`src/rtl/frame_pkg.sv`:
```
// ============================================================================
// Module   : frame_pkg
// Brief    : Frame-memory word layout shared by frame_writer and edge_detector.
// Revision : 1.0
// ============================================================================
`default_nettype none

package frame_pkg;

    localparam int WORD_W  = 36;
    localparam int ADDR_W  = 19;
    localparam int COL_W   = 10;
    localparam int ROW_W   = 9;
    localparam int PIX_W   = 30;
    localparam int LUMA_HI = 29;
    localparam int LUMA_LO = 20;
    localparam int ENTRY_W = ADDR_W + PIX_W;

    typedef struct packed {
        logic [ADDR_W-1:0] addr;
        logic [PIX_W-1:0]  pix;
    } wr_entry_t;

    // Row stride is fixed at 1024 words regardless of active width.
    function automatic logic [ADDR_W-1:0] pix_addr(input logic [ROW_W-1:0] row,
                                                   input logic [COL_W-1:0] col);
        return {row, col};
    endfunction

endpackage

`default_nettype wire

```
`src/rtl/pixel_skid_fifo.sv`:
```
// ============================================================================
// Module   : pixel_skid_fifo
// Brief    : Two-entry FIFO with registered full/empty; head is a register.
// Revision : 1.0
// ============================================================================
`default_nettype none

module pixel_skid_fifo #(
    parameter int DATA_W = 49
) (
    input  logic              clk,
    input  logic              reset,
    input  logic              i_push,
    input  logic [DATA_W-1:0] i_data,
    input  logic              i_pop,
    output logic [DATA_W-1:0] o_head,
    output logic              o_full,
    output logic              o_empty
);

    logic [DATA_W-1:0] r_slot0;
    logic [DATA_W-1:0] r_slot1;
    logic              r_full;
    logic              r_empty;
    logic              w_push;
    logic              w_pop;

    assign w_push  = i_push & ~r_full;
    assign w_pop   = i_pop & ~r_empty;
    assign o_head  = r_slot0;
    assign o_full  = r_full;
    assign o_empty = r_empty;

    always_ff @(posedge clk or negedge reset) begin
        if (!reset) begin
            r_slot0 <= '0;
            r_slot1 <= '0;
            r_full  <= 1'b0;
            r_empty <= 1'b1;
        end else begin
            case ({w_push, w_pop})
                2'b10: begin
                    if (r_empty) begin
                        r_slot0 <= i_data;
                        r_empty <= 1'b0;
                    end else begin
                        r_slot1 <= i_data;
                        r_full  <= 1'b1;
                    end
                end
                2'b01: begin
                    if (r_full) begin
                        r_slot0 <= r_slot1;
                        r_full  <= 1'b0;
                    end else begin
                        r_empty <= 1'b1;
                    end
                end
                // Both together only happens with exactly one entry held.
                2'b11: r_slot0 <= i_data;
                default: ;
            endcase
        end
    end

endmodule

`default_nettype wire

```
`src/rtl/frame_writer.sv`:
```
// ============================================================================
// Module   : frame_writer
// Brief    : Writes one captured frame into frame memory per start/done pair.
// Revision : 1.0
// ============================================================================
`default_nettype none

module frame_writer
    import frame_pkg::*;
#(
    parameter int WIDTH  = 640,
    parameter int HEIGHT = 480
) (
    input  logic              clk,
    input  logic              reset,
    input  logic              start,
    output logic              done,
    output logic              busy,
    output logic              sync_err,
    input  logic              pix_valid,
    input  logic              pix_sof,
    input  logic [PIX_W-1:0]  pix_data,
    output logic              pix_ready,
    output logic              write_en,
    input  logic              write_ready,
    output logic [ADDR_W-1:0] write_addr,
    output logic [WORD_W-1:0] write_data
);

    localparam logic [1:0] c_idle     = 2'd0;
    localparam logic [1:0] c_wait_sof = 2'd1;
    localparam logic [1:0] c_write    = 2'd2;
    localparam logic [1:0] c_done     = 2'd3;

    localparam logic [COL_W-1:0] c_last_col = COL_W'(WIDTH - 1);
    localparam logic [ROW_W-1:0] c_last_row = ROW_W'(HEIGHT - 1);

    logic [1:0]         r_state;
    logic [ROW_W-1:0]   r_row;
    logic [COL_W-1:0]   r_col;
    logic               r_last_taken;
    logic               r_done;
    logic               r_sync_err;

    logic               w_full;
    logic               w_empty;
    logic [ENTRY_W-1:0] w_head_bits;
    wr_entry_t          w_head;
    wr_entry_t          w_push_entry;
    logic               w_taking;
    logic               w_accept;
    logic               w_push;
    logic               w_pop;
    logic [ROW_W-1:0]   w_cur_row;
    logic [COL_W-1:0]   w_cur_col;
    logic               w_row_end;
    logic               w_is_last;

    assign w_taking  = (r_state == c_wait_sof) | ((r_state == c_write) & ~r_last_taken);
    assign pix_ready = w_taking & ~w_full;
    assign w_accept  = pix_valid & pix_ready;
    assign w_push    = w_accept & ((r_state == c_write) | pix_sof);
    assign w_pop     = ~w_empty & write_ready;

    // Any SOF restarts the frame at (0,0); in WAIT_SOF it is the normal start.
    assign w_cur_row = pix_sof ? '0 : r_row;
    assign w_cur_col = pix_sof ? '0 : r_col;
    assign w_row_end = (w_cur_col == c_last_col);
    assign w_is_last = w_row_end & (w_cur_row == c_last_row);

    assign w_push_entry = '{addr: pix_addr(w_cur_row, w_cur_col), pix: pix_data};

    pixel_skid_fifo #(
        .DATA_W (ENTRY_W)
    ) u_fifo (
        .clk     (clk),
        .reset   (reset),
        .i_push  (w_push),
        .i_data  (w_push_entry),
        .i_pop   (w_pop),
        .o_head  (w_head_bits),
        .o_full  (w_full),
        .o_empty (w_empty)
    );

    assign w_head     = w_head_bits;
    assign write_en   = ~w_empty;
    assign write_addr = w_head.addr;
    assign write_data = {{(WORD_W - PIX_W){1'b0}}, w_head.pix};
    assign done       = r_done;
    assign busy       = (r_state != c_idle);
    assign sync_err   = r_sync_err;

    always_ff @(posedge clk or negedge reset) begin
        if (!reset) begin
            r_state      <= c_idle;
            r_row        <= '0;
            r_col        <= '0;
            r_last_taken <= 1'b0;
            r_done       <= 1'b0;
            r_sync_err   <= 1'b0;
        end else begin
            r_done <= 1'b0;
            if (w_push) begin
                r_col        <= w_row_end ? '0 : w_cur_col + 1'b1;
                r_row        <= w_row_end ? w_cur_row + 1'b1 : w_cur_row;
                r_last_taken <= w_is_last;
                if (pix_sof && (r_state == c_write) && ((r_row != '0) || (r_col != '0)))
                    r_sync_err <= 1'b1;
            end
            case (r_state)
                c_idle: begin
                    if (start) begin
                        r_state      <= c_wait_sof;
                        r_sync_err   <= 1'b0;
                        r_row        <= '0;
                        r_col        <= '0;
                        r_last_taken <= 1'b0;
                    end
                end
                c_wait_sof: begin
                    if (w_push)
                        r_state <= c_write;
                end
                c_write: begin
                    // Final entry leaves the buffer: nothing else can be pending.
                    if (r_last_taken && w_pop && !w_full)
                        r_state <= c_done;
                end
                c_done: begin
                    r_done  <= 1'b1;
                    r_state <= c_idle;
                end
                default: r_state <= c_idle;
            endcase
        end
    end

endmodule

`default_nettype wire

```
`config.mk`:
```
export PLATFORM = ihp-sg13g2
export DESIGN_NAME = frame_writer
export DESIGN_NICKNAME = d
export VERILOG_FILES = /design/src/rtl/frame_pkg.sv /design/src/rtl/pixel_skid_fifo.sv /design/src/rtl/frame_writer.sv
export SDC_FILE = /design/constraint.sdc
export NUM_CORES = 1
export LEC_CHECK = 0
export BUFFER_PORTS_ARGS = -buffer_cell sg13g2_buf_4
export CORE_ASPECT_RATIO = 2
export CORE_MARGIN = 25
export CORE_UTILIZATION = 49
export CTS_BUF_LIST = sg13g2_buf_4 sg13g2_buf_8
export CTS_CLUSTER_DIAMETER = 50
export CTS_CLUSTER_SIZE = 4
export DETAILED_ROUTE_END_ITERATION = 6
export GPL_ROUTABILITY_DRIVEN = 0
export PLACE_DENSITY = 0.74
export SLEW_MARGIN = 20
export SYNTH_ARGS = -nofsm -noshare
export SYNTH_HDL_FRONTEND = slang
export SYNTH_SLANG_ARGS = --single-unit
```
`constraint.sdc`:
```
create_clock -name clk -period 1.7 [get_ports clk]
set_input_delay 0.255 -clock clk [delete_from_list [all_inputs] [get_ports clk]]
set_output_delay 0.255 -clock clk [all_outputs]
set_load 0.01 [all_outputs]
```
# Yosys cells after proc, flatten, opt, wreduce, memory -nomap -nowiden
# Index checks and enable logic that the tools add are counted.
# totals
register_bits	124
input_bits	36
elab_cells	86
# classes
add_sub_neg	2
eq_ne	15
muxes	29
bitwise_logic	13
reduce_logical	17
# ops
operator	n
$pmux 49 s3	1
$mux 49	2
$mux 10	5
$mux 9	5
$add 10x1->10 const B	1
$eq 10x10->1 const B	1
$mux 1	10
$reduce_bool 10->1	1
$add 9x1->9 const B	1
$eq 9x9->1 const B	1
$reduce_bool 9->1	1
$and 1x1->1	8
$eq 2x2->1 const B	4
$ne 2x1->1 const B	4
$pmux 2 s4	1
$mux 2	3
$ne 2x2->1 const B	3
$reduce_and 2->1	3
$reduce_and 3->1	2
$eq 2x1->1 const B	2
$logic_and 1x1->1	4
$pmux 1 s2	2
$reduce_bool 2->1	2
$not 1->1	3
other kinds (5)	6

# Longest topological paths before layout
# Gate-level depths: netlist of the first run.
# depth
depth_word	10
ltp_mapped	10
depth_no_buf	5

# By module
# From an unflattened synthesis of the first run, not the netlist that was laid out.
# unflattened
cells_unflattened	493
area_unflattened_um2	10977.0
# by_module_without_submodules
module	instances	cells_per_inst	area_per_inst_um2	seq_area_each_um2
pixel_skid_fifo	1	275	7983.3	4898.9
frame_writer	1	218	2993.6	1175.7

# Worst setup path before layout of the first run
# No wires, ideal clock.
# synth_path
path_type	input to register
from	input port pix_sof
to	register r_row[6]
setup_time_ns	0.126
t_arrival_ns	1.109
t_required_ns	1.574
path_slack_ns	0.465
cell_stages	7
path_cell_list	buf_4 -> nor2b_1 -> and4_1 -> and4_1 -> buf_2 -> mux2_1 -> a21oi_1
# synth_via
elab_chain_cells	6
word_cells_on_any_way	10
# synth_rtl
element	line	rtl
from (decl)	frame_writer.sv:21	input logic pix_sof,
$mux 9 / $mux 10 (equally long branches)	frame_writer.sv:66, frame_writer.sv:67	
$add 9x1->9 / $eq 10x10->1 (equally long branches)	frame_writer.sv:106, frame_writer.sv:68	
$mux 9	frame_writer.sv:106	r_row <= w_row_end ? w_cur_row + 1'b1 : w_cur_row;
$mux 9 (*)	frame_writer.sv:104	if (w_push) begin
$mux 9	frame_writer.sv:113	if (start) begin
$mux 9 (*)	frame_writer.sv:111	case (r_state)
to (signal assigned)	frame_writer.sv:106	
to (decl)	frame_writer.sv:39	logic [ROW_W-1:0] r_row;
# Mark *: on every way between the ends. The rest lies on a longest branch, timed or not.
# A chain may end at the register's enable or synchronous reset.

# Final worst setup path of the first run
# layout_path
from	register r_state[0]
to	register u_fifo.r_slot1[44]
# layout_via
elab_chain_cells	9
word_cells_on_any_way	11
# layout_rtl
element	line	rtl
from (decl)	frame_writer.sv:38	logic [1:0] r_state;
from (signal assigned)	frame_writer.sv:96	r_state <= c_idle;
from (signal assigned)	frame_writer.sv:114	r_state <= c_wait_sof;
from (signal assigned)	frame_writer.sv:123	r_state <= c_write;
$eq 2x2->1	frame_writer.sv:59, frame_writer.sv:62	
$and 1x1->1	frame_writer.sv:59	assign w_taking = (r_state == c_wait_sof) | ((r_state == c_write) & ~r_last_taken);
$or 1x1->1	frame_writer.sv:59	
$and 1x1->1	frame_writer.sv:60	assign pix_ready = w_taking & ~w_full;
$and 1x1->1	frame_writer.sv:61	assign w_accept = pix_valid & pix_ready;
$and 1x1->1 (*)	frame_writer.sv:62	assign w_push = w_accept & ((r_state == c_write) | pix_sof);
$and 1x1->1 (*)	pixel_skid_fifo.sv:28	assign w_push = i_push & ~r_full;
$eq 2x2->1 (*)	pixel_skid_fifo.sv:41	case ({w_push, w_pop})
$reduce_and 2->1 (no source line) (*)	--	
to (signal assigned)	pixel_skid_fifo.sv:47	r_slot1 <= i_data;
to (decl)	pixel_skid_fifo.sv:22	logic [DATA_W-1:0] r_slot1;
# Marked as above.

==> metrics.yaml, run 1 <==
setup_path:
  r2r_setup_slack_ns: 0.15
  regToRegStartpoint: "r_state[0]"
  r2r.worst_path.cells: 7
  worst_path_largest_cell_delay_ns: 0.24
  worstReg2RegEnd: "u_fifo.r_slot1[44]"
  critical_path_peak_fanout: 7
  cp_data_required_time_ns: 1.86
  end_kind: "register"
  crit_path_frequent_cell: "sg13g2_buf_1"
  critPathSlowestCell: "sg13g2_nand4_1"
  worst-path-buf-inv: 3
  timing.critical_path.cells: "nand2b_2 > o21ai_1 > nand4_1 > buf_1 > buf_1 > buf_1 > o21ai_1"
  path_class: "register to register"
  worst_path_dominant_cell_family: "buffers and inverters"
  critical_path.startpoint_type: "register"
  crit_arrival_ns: 1.71
run_status:
  violations: "max-fanout violations"
  result_of_the_run: "finished, violations left"
logic_synthesis:
  syn_area_um2: 11200
  synthesis_warning_total: 1
  post_synth_mux_area_share_pct: 8.94
  synth_simple_gate_area_share_pct: 13.5
  post_synth_xor_area_fraction_pct: 0.390
  synth_sequential_area_ratio_pct: 54.4
  synth_area_per_cell_um2: 18.0
  combinational_family_with_the_most_area_after_synthesis: "compound AO/OA/AOI/OAI gates"
  compound_cell_area_share_of_the_yosys_netlist_pct: 13.5
  synth_seq_cells: 124
  synthesis.instances: 620
  number_of_distinct_standard_cells_referenced_by_the_synthesized_netlist: 31
clock_network:
  clock_tree.htree_level_count: 5
  post_cts_hold_buffer_count: 0
  clock_latency_ns: 0.30
  postCtsSetupRepairBufs: 0
  cts-resized-gates: 0
  clk_path_buf_depth: 3
  clkTransAtPathRegs_ns: 0.02
  cts_tree: "built"
  cts_inserted_buffers: 49
  tritoncts_num_sinks: 124
  ctsRootBufferMaster: "sg13g2_buf_8"
floorplan:
  floorplan.tapcells: 0
  row_count: 56
  die_h_um: 264
  fp.dieW_um: 157
  fp.dieArea_um2: 41300
  starting_density_of_the_core_pct: 49.7
  design.core.area_um2: 22500
  io_pins: 96
worst_hold_path:
  hold_start: "pix_data[24]"
  worst_hold_path.endpoint: "u_fifo.r_slot1[24]"
  min_path_type: "input port to register"
  hold_depth: 2
sta:
  timing.fmax_mhz: 645
  fanout_violations: 1
  final.period_utilization_pct: 91.3
  grt_setup_unrepaired: "false"
  setup_viol: 0
  finClkSkew_ns: 0.0102
  timing.final.max_slew_violations: 0
  timing.slew.headroom_pct: 87.2
  final_hold_viol_count: 0
  min_period_ns: 1.55
  setup_slack_ns: 0.149
  setup_total_negative_slack_ns: 0
  worst_slew_pin_slew_ns: 0.322
detailed_routing:
  vias: 5120
  route.antenna.remaining_nets: 0
  wire_per_inst_um: 29.6
  dr.pass1.iters: 5
  post_drt_via_cell_ratio: 6.52
  drt_wl_total_mm: 23.3
  number_of_drc_violations_after_detailed_routing: 0
  drt_first_iter_violations: 332
power:
  leakage_nw: 655
  peakVddDrop_v: 0.00782
  powerDensity_nw_per_um2: 754
  design_power_total_mw: 10.2
grt:
  track_usage_pct: 7.84
  globalRouteOverflowTotal: 0
  grt_pass1_wl_mm: 35.7
  via_count_of_the_first_global_routing_pass: 5042
  antenna_found_initial: 0
  grt_max_degree: 17
final_layout:
  share_of_layout_cells_above_drive_strength_1_pct: 18.9
  insertedDiodeCount: 0
  layout-area-overhead-vs-synth_pct: 21.3
  finish.net_count: 819
  n_fill_cell: 1161
placement:
  buffer_ports.inserted: 89
  half_perimeter_wire_length_after_detailed_placement_mm: 18.4
  dp_slack_ns: 0.152
run:
  max_cap_violations: 0
[sequential cells by signal, indices dropped and copies added, names as in the netlist]
name	cells
done	1
r_col	10
r_last_taken	1
r_row	9
r_state	2
sync_err	1
u_fifo.o_empty	1
u_fifo.o_full	1
u_fifo.o_head	49
u_fifo.r_slot1	49
[area by class of cell]
class	count	area, um2	area share, %
multi-input combinational	378	4060	29.9
sequential	124	6070	44.8
clock inverter	4	21.8	0.161
timing repair buffer	168	1890	14.0
clock buffer	49	1160	8.53
inverter	56	305	2.25
tie	6	43.5	0.321
[placed cells by master (no fill, tap or decap), types with 8 or more instances in the layout]
| cell | netlist | final |
|---|---|---|
| sg13g2_buf_1 | 25 | 72 |
| sg13g2_a22oi_1 | 31 | 31 |
| sg13g2_a21oi_1 | 22 | 22 |
| sg13g2_nand4_1 | 9 | 9 |
| sg13g2_and2_1 | 8 | 8 |
| sg13g2_mux2_1 | 55 | 55 |
| sg13g2_dfrbpq_1 | 124 | 124 |
| sg13g2_a21o_1 | 11 | 11 |
| sg13g2_or2_1 | 33 | 33 |
| sg13g2_nand2_1 | 40 | 40 |
| sg13g2_nor4_1 | 8 | 8 |
| sg13g2_nor2_1 | 21 | 21 |
| sg13g2_nand3_1 | 9 | 9 |
| sg13g2_inv_1 | 56 | 60 |
| sg13g2_buf_4 | 13 | 89 |
| sg13g2_nor3_1 | 8 | 8 |
| sg13g2_o21ai_1 | 92 | 92 |
| sg13g2_buf_8 | 5 | 50 |
[power breakdown]
group	switching [mW]	internal, mW
Combinational	0.901	0.951
Sequential	0.297	4.98
Clock	0.973	2.11
Total	2.17	8.04
[layer usage]
metal	global-route usage (%)	routed length, um	vias up
Metal4	0.594	1710	2
Metal1	-	-	2533
Metal3	10.8	9070	231
Metal5	0	6	-
Metal2	21.2	12500	2354
[worst max path at each step]
stage	from	end	slack [ns]	cells after the start
finish	r_state[0]	u_fifo.r_slot1[44]	0.15	7
global route	r_state[0]	u_fifo.r_slot1[44]	0.009	7
CTS	r_state[0]	u_fifo.r_slot1[44]	0.14	7
detailed placement	r_state[0]	u_fifo.r_slot1[44]	0.15	7
global placement	pix_sof	u_fifo.r_slot1[44]	0.18	8
floorplan	pix_sof	r_row[6]	0.47	7
[Yosys cell counts]
master / n / share of area (%)
sg13g2_buf_16: 2 / 0.81
sg13g2_and3_1: 4 / 0.45
sg13g2_nor4_2: 1 / 0.19
sg13g2_nand2_1: 40 / 2.6
sg13g2_o21ai_1: 92 / 7.5
sg13g2_nor3_1: 8 / 0.65
sg13g2_buf_2: 16 / 1.3
sg13g2_dfrbpq_1: 124 / 54
sg13g2_buf_1: 25 / 1.6
sg13g2_inv_1: 56 / 2.7
sg13g2_tielo: 1 / 0.065
sg13g2_nor2b_2: 1 / 0.11
sg13g2_buf_4: 13 / 1.7
sg13g2_a22oi_1: 31 / 3.0
sg13g2_nand3b_1: 6 / 0.68
sg13g2_nand2b_2: 1 / 0.13
sg13g2_nor2_1: 21 / 1.4
sg13g2_and4_1: 3 / 0.39
sg13g2_and2_1: 8 / 0.65
sg13g2_or4_1: 4 / 0.52
sg13g2_a21o_1: 11 / 1.3
sg13g2_buf_8: 5 / 1.1
sg13g2_nand3_1: 9 / 0.73
sg13g2_nand2b_1: 4 / 0.32
sg13g2_xnor2_1: 3 / 0.39
sg13g2_nand4_1: 9 / 0.88
sg13g2_a21oi_1: 22 / 1.8
sg13g2_or2_1: 33 / 2.7
sg13g2_nor4_1: 8 / 0.78
sg13g2_nor2b_1: 4 / 0.32
sg13g2_mux2_1: 55 / 8.9
[logic make-up (layout without fill, tap and decap cells)]
group | Yosys count | in the layout
AND/OR/NAND/NOR | 164 | 164
buffers and inverters | 117 | 277
multiplexers | 55 | 55
AO/OA/AOI/OAI | 156 | 156
flip-flops | 124 | 124
other | 1 | 6
XOR/XNOR | 3 | 3
[stage by stage]
stage                     hold slack (ns)  cells  area [um2]  utilization [%]
after detailed placement            0.276    732       12400             55.1
after floorplan                     0.262    625       11200                -
final                               0.151    785       13500             60.3
after CTS                           0.130    785       13500             60.3
after global routing                0.112    785       13500             60.3
after global placement              0.272    732       12400             55.1
(Power assumes the default switching activity.)
==> run 2: changes to the inputs <==
--- a/config.mk
+++ b/config.mk
@@ -6,15 +6,17 @@
 export NUM_CORES = 1
 export LEC_CHECK = 0
 export BUFFER_PORTS_ARGS = -buffer_cell sg13g2_buf_4
+export CELL_PAD_IN_SITES_DETAIL_PLACEMENT = 1
+export CELL_PAD_IN_SITES_GLOBAL_PLACEMENT = 2
 export CORE_ASPECT_RATIO = 2
 export CORE_MARGIN = 25
-export CORE_UTILIZATION = 49
+export CORE_UTILIZATION = 40
 export CTS_BUF_LIST = sg13g2_buf_4 sg13g2_buf_8
 export CTS_CLUSTER_DIAMETER = 50
 export CTS_CLUSTER_SIZE = 4
 export DETAILED_ROUTE_END_ITERATION = 6
 export GPL_ROUTABILITY_DRIVEN = 0
-export PLACE_DENSITY = 0.74
+export PLACE_DENSITY = 0.86
 export SLEW_MARGIN = 20
 export SYNTH_ARGS = -nofsm -noshare
 export SYNTH_HDL_FRONTEND = slang
==> run 2 against run 1 <==
Compared with the run above: count of clock-buffer cells in the layout stayed put; sequential cell count stayed put; critical path type unchanged; the run still ends with max-fanout violations unresolved; clock skew is 0.0028 ns lower; setup slack better by 0.0020 ns.
==> metrics.yaml, run 2 (same netlist as run 1, synthesis figures left out) <==
run_status:
  result_of_the_run: "finished, violations left"  # unchanged
  violations: "max-fanout violations"  # unchanged
clock_network:
  post_cts_hold_buffer_count: 0  # unchanged
  ctsRootBufferMaster: "sg13g2_buf_8"  # unchanged
  clk_path_buf_depth: 3  # unchanged
  clock_latency_ns: 0.30  # about the same
  cts-resized-gates: 0  # unchanged
  clkTransAtPathRegs_ns: 0.02  # about the same
  clock_tree.htree_level_count: 5  # unchanged
  tritoncts_num_sinks: 124  # unchanged
  cts_tree: "built"  # unchanged
  cts_inserted_buffers: 49  # unchanged
  postCtsSetupRepairBufs: 0  # unchanged
floorplan:
  row_count: 62  # was 56
  die_h_um: 286  # was 264 um
  floorplan.tapcells: 0  # unchanged
  starting_density_of_the_core_pct: 40.5  # was 49.7%
  fp.dieArea_um2: 48100  # was 41300 um2
  io_pins: 96  # unchanged
  design.core.area_um2: 27600  # was 22500 um2
  fp.dieW_um: 168  # was 157 um
setup_path:
  worstReg2RegEnd: "u_fifo.r_slot1[43]"  # was u_fifo.r_slot1[44]
  regToRegStartpoint: "r_state[0]"  # unchanged
  path_class: "register to register"  # unchanged
  worst-path-buf-inv: 4  # was 3
  worst_path_largest_cell_delay_ns: 0.22  # was 0.24 ns
  critical_path.startpoint_type: "register"  # unchanged
  worst_path_dominant_cell_family: "buffers and inverters"  # unchanged
  timing.critical_path.cells: "nand2b_2 > o21ai_1 > buf_2 > nand4_1 > buf_4 > buf_1 > buf_1 > o21ai_1"  # was nand2b_2 > o21ai_1 > nand4_1 > buf_1 > buf_1 > buf_1 > o21ai_1
  cp_data_required_time_ns: 1.85  # was 1.86 ns
  end_kind: "register"  # unchanged
  worst-path-stages: 8  # was 7
  critical_path_peak_fanout: 8  # was 7
  r2r.worst_path.cells: 8  # was 7
  critPathSlowestCell: "sg13g2_dfrbpq_1"  # was sg13g2_nand4_1
  r2r_setup_slack_ns: 0.15  # about the same
  crit_arrival_ns: 1.70  # was 1.71 ns
sta:
  timing.final.max_slew_violations: 0  # unchanged
  final.period_utilization_pct: 91.1  # was 91.3%
  final_hold_viol_count: 0  # unchanged
  worst_slew_pin_slew_ns: 0.332  # was 0.322 ns
  fanout_violations: 1  # unchanged
  setup_total_negative_slack_ns: 0  # unchanged
  setup_viol: 0  # unchanged
  finClkSkew_ns: 0.00741  # was 0.0102 ns
  grt_setup_unrepaired: "false"  # unchanged
  timing.fmax_mhz: 645  # about the same
  min_period_ns: 1.55  # about the same
  timing.slew.headroom_pct: 86.7  # was 87.2%
grt:
  antenna_found_initial: 0  # unchanged
  via_count_of_the_first_global_routing_pass: 5337  # was 5042
  grt_pass1_wl_mm: 39.7  # was 35.7 mm
  globalRouteOverflowTotal: 0  # unchanged
  grt_max_degree: 17  # unchanged
  track_usage_pct: 7.39  # was 7.84%
detailed_routing:
  route.antenna.remaining_nets: 0  # unchanged
  drt_first_iter_violations: 368  # was 332
  detailroute.wirelength.metal3_mm: 10.2  # was 9.07 mm
  vias: 5231  # was 5120
  detail_route.wirelength.metal2_mm: 14.8  # was 12.5 mm
  post_drt_via_cell_ratio: 6.60  # was 6.52
  wire_per_inst_um: 33.0  # was 29.6 um
  dr_wl_metal4_mm: 1.08  # was 1.71 mm
  dr.pass1.iters: 4  # was 5
  drt_wl_total_mm: 26.1  # was 23.3 mm
  number_of_drc_violations_after_detailed_routing: 0  # unchanged
final_layout:
  layout-area-overhead-vs-synth_pct: 22.4  # was 21.3%
  insertedDiodeCount: 0  # unchanged
  share_of_layout_cells_above_drive_strength_1_pct: 19.4  # was 18.9%
  layout.cells.most_common_list: "sg13g2_dfrbpq_1, sg13g2_o21ai_1, sg13g2_buf_4, sg13g2_buf_1, sg13g2_inv_1"  # unchanged
  layout_commonest_cell: "sg13g2_dfrbpq_1"  # unchanged
  finish.net_count: 826  # was 819
power:
  comb_power_share_pct: 18.9  # was 18.1%
  leakage_nw: 895  # was 655 nW
  powerDensity_nw_per_um2: 756  # was 754 nW/um2
  pwr-share-seq_pct: 50.9  # was 51.7%
  peakVddDrop_v: 0.00987  # was 0.00782 V
  p_int_mw: 8.08  # was 8.04 mW
  psw_mw: 2.25  # was 2.17 mW
  p_clk_share_pct: 30.2  # about the same
  p_sw_share_pct: 21.8  # was 21.3%
  design_power_total_mw: 10.3  # was 10.2 mW
worst_hold_path:
  worst_hold_path.endpoint: "u_fifo.r_slot1[17]"  # was u_fifo.r_slot1[24]
  hold_depth: 2  # unchanged
  min_path_type: "input port to register"  # unchanged
  hold_start: "pix_data[17]"  # was pix_data[24]
placement:
  buffer_ports.inserted: 89  # unchanged
  half_perimeter_wire_length_after_detailed_placement_mm: 20.2  # was 18.4 mm
run:
  max_cap_violations: 0  # unchanged
-- run 2: changes by cell type in the layout (fill, tap and decap cells not counted), sizes merged --
cell,previous run,this run
buf,217,224
-- run 2: per-layer routing --
layer   track usage (%)  part of all wire [%]
Metal2             20.7                    57
Metal4            0.122                   4.1
Metal5                0                     0
Metal3             10.0                    39
-- run 2: how the worst max path moves through the flow --
stage	startpoint	to	slack, ns
2_1_floorplan	pix_sof	r_row[6]	0.47
3_3_place_gp	r_state[0]	u_fifo.r_slot1[41]	0.22
3_5_place_dp	r_state[0]	u_fifo.r_slot1[35]	0.1
4_1_cts	r_state[0]	u_fifo.r_slot1[43]	0.06
5_1_grt	r_state[1]	pix_ready	0.04
6_report	r_state[0]	u_fifo.r_slot1[43]	0.15
-- run 2: metrics by stage --
step	setup WS (ns)	hold slack, ns	utilization, %	std cells	cell area, um2
final	0.151	0.154	49.6	792	13700
after CTS	0.0624	0.132	49.5	790	13600
after global placement	0.220	0.272	45.3	737	12500
after floorplan	0.465	0.262	-	625	11200
after global routing	0.0400	0.120	49.6	792	13700
after detailed placement	0.0982	0.278	45.3	737	12500
-- run 2: cell type report --
| class | count | area [um2] |
|---|---|---|
| fillers | 1787 | 13900 |
| flip-flops and latches | 124 | 6070 |
| multi-input cells | 378 | 4060 |
| repair buffers | 175 | 2010 |
| clock buffers | 49 | 1160 |
| inverters | 56 | 305 |
| tie cells | 6 | 43.5 |
| clock inverters | 4 | 21.8 |
-- run 2: power by group through the flow --
stage | registers (mW) | clock network (mW) | logic, mW
after floorplan | 5.25 | 0 | 1.07
after global placement | 5.25 | 0 | 1.89
after detailed placement | 5.29 | 0 | 1.93
after CTS | 5.27 | 3.14 | 1.96
after global routing | 5.32 | 3.30 | 2.13
final | 5.26 | 3.12 | 1.95
==> run 3: changes to the inputs <==
--- a/config.mk
+++ b/config.mk
@@ -10,13 +10,12 @@
 export CELL_PAD_IN_SITES_GLOBAL_PLACEMENT = 2
 export CORE_ASPECT_RATIO = 2
 export CORE_MARGIN = 25
-export CORE_UTILIZATION = 40
-export CTS_BUF_LIST = sg13g2_buf_4 sg13g2_buf_8
+export CORE_UTILIZATION = 35
 export CTS_CLUSTER_DIAMETER = 50
 export CTS_CLUSTER_SIZE = 4
 export DETAILED_ROUTE_END_ITERATION = 6
 export GPL_ROUTABILITY_DRIVEN = 0
-export PLACE_DENSITY = 0.86
+export PLACE_DENSITY_LB_ADDON = 0.2
 export SLEW_MARGIN = 20
 export SYNTH_ARGS = -nofsm -noshare
 export SYNTH_HDL_FRONTEND = slang
==> run 3 against run 2 <==
Compared with the run above: the run still ends with max-fanout violations unresolved; clock power up 25%; non-clock buffer count grew 3; critical path type unchanged; sequential power hardly changed; maximum frequency is 0.72% higher; count of clock-buffer cells in the layout did not move; final cell count is 0.38% higher; combinational power shrank 3%; setup slack better by 0.011 ns.
==> metrics.yaml, run 3 (same netlist as run 1, synthesis figures left out) <==
worst_hold_path:
  hold_start: "pix_data[18]"  # was pix_data[17]
  hold_depth: 2  # unchanged
  worst_hold_path.endpoint: "u_fifo.r_slot1[18]"  # was u_fifo.r_slot1[17]
  min_path_type: "input port to register"  # unchanged
clock_network:
  postCtsSetupRepairBufs: 0  # unchanged
  ctsRootBufferMaster: "sg13g2_buf_8"  # unchanged
  cts_tree: "built"  # unchanged
  cts-resized-gates: 0  # unchanged
  clock_latency_ns: 0.37  # was 0.30 ns
  clk_path_buf_depth: 3  # unchanged
  tritoncts_num_sinks: 124  # unchanged
  clock_tree.htree_level_count: 5  # unchanged
  cts_inserted_buffers: 49  # unchanged
  clkTransAtPathRegs_ns: 0.02  # about the same
  post_cts_hold_buffer_count: 0  # unchanged
detailed_routing:
  detailroute.wirelength.metal3_mm: 10.4  # was 10.2 mm
  dr.pass1.iters: 4  # unchanged
  wire_per_inst_um: 33.5  # was 33.0 um
  detail_route.wirelength.metal2_mm: 15.4  # was 14.8 mm
  number_of_drc_violations_after_detailed_routing: 0  # unchanged
  dr_wl_metal4_um: 739  # was 1.08 mm
  drt_first_iter_violations: 232  # was 368
  vias: 5038  # was 5231
  route.antenna.remaining_nets: 0  # unchanged
  post_drt_via_cell_ratio: 6.34  # was 6.60
  drt_wl_total_mm: 26.6  # was 26.1 mm
setup_path:
  critical_path_peak_fanout: 8  # unchanged
  critical_path.startpoint_type: "register"  # unchanged
  r2r_setup_slack_ns: 0.16  # was 0.15 ns
  end_kind: "register"  # unchanged
  crit_arrival_ns: 1.77  # was 1.70 ns
  path_class: "register to register"  # unchanged
  critPathSlowestCell: "sg13g2_nand4_1"  # was sg13g2_dfrbpq_1
  regToRegStartpoint: "r_state[0]"  # unchanged
  worst_path_largest_cell_delay_ns: 0.26  # was 0.22 ns
  cp_data_required_time_ns: 1.94  # was 1.85 ns
  worstReg2RegEnd: "u_fifo.r_slot1[44]"  # was u_fifo.r_slot1[43]
  timing.critical_path.cells: "nand2b_2 > o21ai_1 > nand4_1 > buf_8 > buf_2 > buf_1 > o21ai_1"  # was nand2b_2 > o21ai_1 > buf_2 > nand4_1 > buf_4 > buf_1 > buf_1 > o21ai_1
  crit_path_frequent_cell: "sg13g2_o21ai_1"
  r2r.worst_path.cells: 7  # was 8
sta:
  final_hold_viol_count: 0  # unchanged
  timing.slew.headroom_pct: 87.2  # was 86.7%
  finClkSkew_ns: 0.00573  # was 0.00741 ns
  timing.fmax_mhz: 650  # was 645 MHz
  setup_viol: 0  # unchanged
  min_period_ns: 1.54  # was 1.55 ns
  timing.final.max_slew_violations: 0  # unchanged
  fanout_violations: 1  # unchanged
  final.period_utilization_pct: 90.5  # was 91.1%
  setup_total_negative_slack_ns: 0  # unchanged
  worst_slew_pin_slew_ns: 0.322  # was 0.332 ns
  grt_setup_unrepaired: "false"  # unchanged
floorplan:
  design.core.area_um2: 31400  # was 27600 um2
  starting_density_of_the_core_pct: 35.6  # was 40.5%
  floorplan.tapcells: 0  # unchanged
  fp.dieArea_um2: 53400  # was 48100 um2
  die_h_um: 303  # was 286 um
  fp.dieW_um: 176  # was 168 um
  row_count: 66  # was 62
  io_pins: 96  # unchanged
grt:
  antenna_found_initial: 0  # unchanged
  grt_max_degree: 17  # unchanged
  globalRouteOverflowTotal: 0  # unchanged
  track_usage_pct: 6.82  # was 7.39%
  grt_pass1_wl_mm: 40.4  # was 39.7 mm
  via_count_of_the_first_global_routing_pass: 5426  # was 5337
final_layout:
  layout-area-overhead-vs-synth_pct: 25.5  # was 22.4%
  insertedDiodeCount: 0  # unchanged
  layout.area.seq_um2: 6070  # unchanged
  share_of_layout_cells_above_drive_strength_1_pct: 19.5  # was 19.4%
  finish.net_count: 829  # was 826
  area_of_the_multi_input_gates_um2: 4060  # about the same
  layout_commonest_cell: "sg13g2_dfrbpq_1"  # unchanged
  n_fill_cell: 2089  # was 1787
  layout.cells.most_common_list: "sg13g2_dfrbpq_1, sg13g2_o21ai_1, sg13g2_buf_4, sg13g2_buf_1, sg13g2_inv_1"  # unchanged
power:
  comb_power_share_pct: 17.2  # was 18.9%
  p_sw_share_pct: 21.0  # was 21.8%
  peakVddDrop_v: 0.0157  # was 0.00987 V
  powerDensity_nw_per_um2: 789  # was 756 nW/um2
  pwr-share-seq_pct: 47.4  # was 50.9%
  p_int_mw: 8.73  # was 8.08 mW
  psw_mw: 2.32  # was 2.25 mW
  leakage_nw: 1130  # was 895 nW
  design_power_total_mw: 11.1  # was 10.3 mW
  p_clk_share_pct: 35.4  # was 30.2%
placement:
  half_perimeter_wire_length_after_detailed_placement_mm: 21.2  # was 20.2 mm
  buffer_ports.inserted: 89  # unchanged
run:
  max_cap_violations: 0  # unchanged
run_status:
  result_of_the_run: "finished, violations left"  # unchanged
  violations: "max-fanout violations"  # unchanged
## run 3: power groups by stage
stage               clock [mW]  sequential, mW  combinational [mW]
floorplan                    0            5.25                1.07
global placement             0            5.25                1.89
detailed placement           0            5.28                1.92
CTS                       3.96            5.25                1.94
global route              4.10            5.31                2.11
finish                    3.91            5.24                1.90
## run 3: cell type report
type                            count  area share (%)
Multi-Input combinational cell    378            29.0
Sequential cell                   124            43.4
Clock inverter                      4           0.155
Inverter                           56            2.18
Tie cell                            6           0.311
Timing Repair Buffer              178            14.3
Clock buffer                       49            10.7
## run 3: stage by stage
| stage | util, % | cells | cell area [um2] | hold slack (ns) | setup WS (ns) |
|---|---|---|---|---|---|
| CTS | 44.6 | 795 | 14000 | 0.0494 | 0.0843 |
| floorplan | - | 625 | 11200 | 0.262 | 0.465 |
| finish | 44.7 | 795 | 14000 | 0.0839 | 0.162 |
| detailed placement | 39.8 | 742 | 12500 | 0.275 | 0.167 |
| global route | 44.7 | 795 | 14000 | 0.0495 | 0.0267 |
| global placement | 39.8 | 742 | 12500 | 0.272 | 0.166 |
## run 3: per-layer routing
layer / track usage [%] / share of wire, %
Metal5: 0 / 0.011
Metal4: 0.164 / 2.8
Metal3: 9.40 / 39
Metal2: 18.7 / 58
## run 3: how the worst max path moves through the flow
stage	startpoint	end	cells after the start
final	r_state[0]	u_fifo.r_slot1[44]	7
after global routing	r_state[0]	u_fifo.r_slot1[37]	7
after global placement	r_state[0]	u_fifo.r_slot1[43]	7
after detailed placement	r_state[0]	u_fifo.r_slot1[44]	7
after CTS	r_state[1]	pix_ready	4
after floorplan	pix_sof	r_row[6]	7
## run 3: worst max-delay path: cells and delay by family, from the launching register on
kind	cells	cell delay, ns
buf+inv	3	0.43
compound gates	2	0.33
simple gates	2	0.43
flops	1	0.22
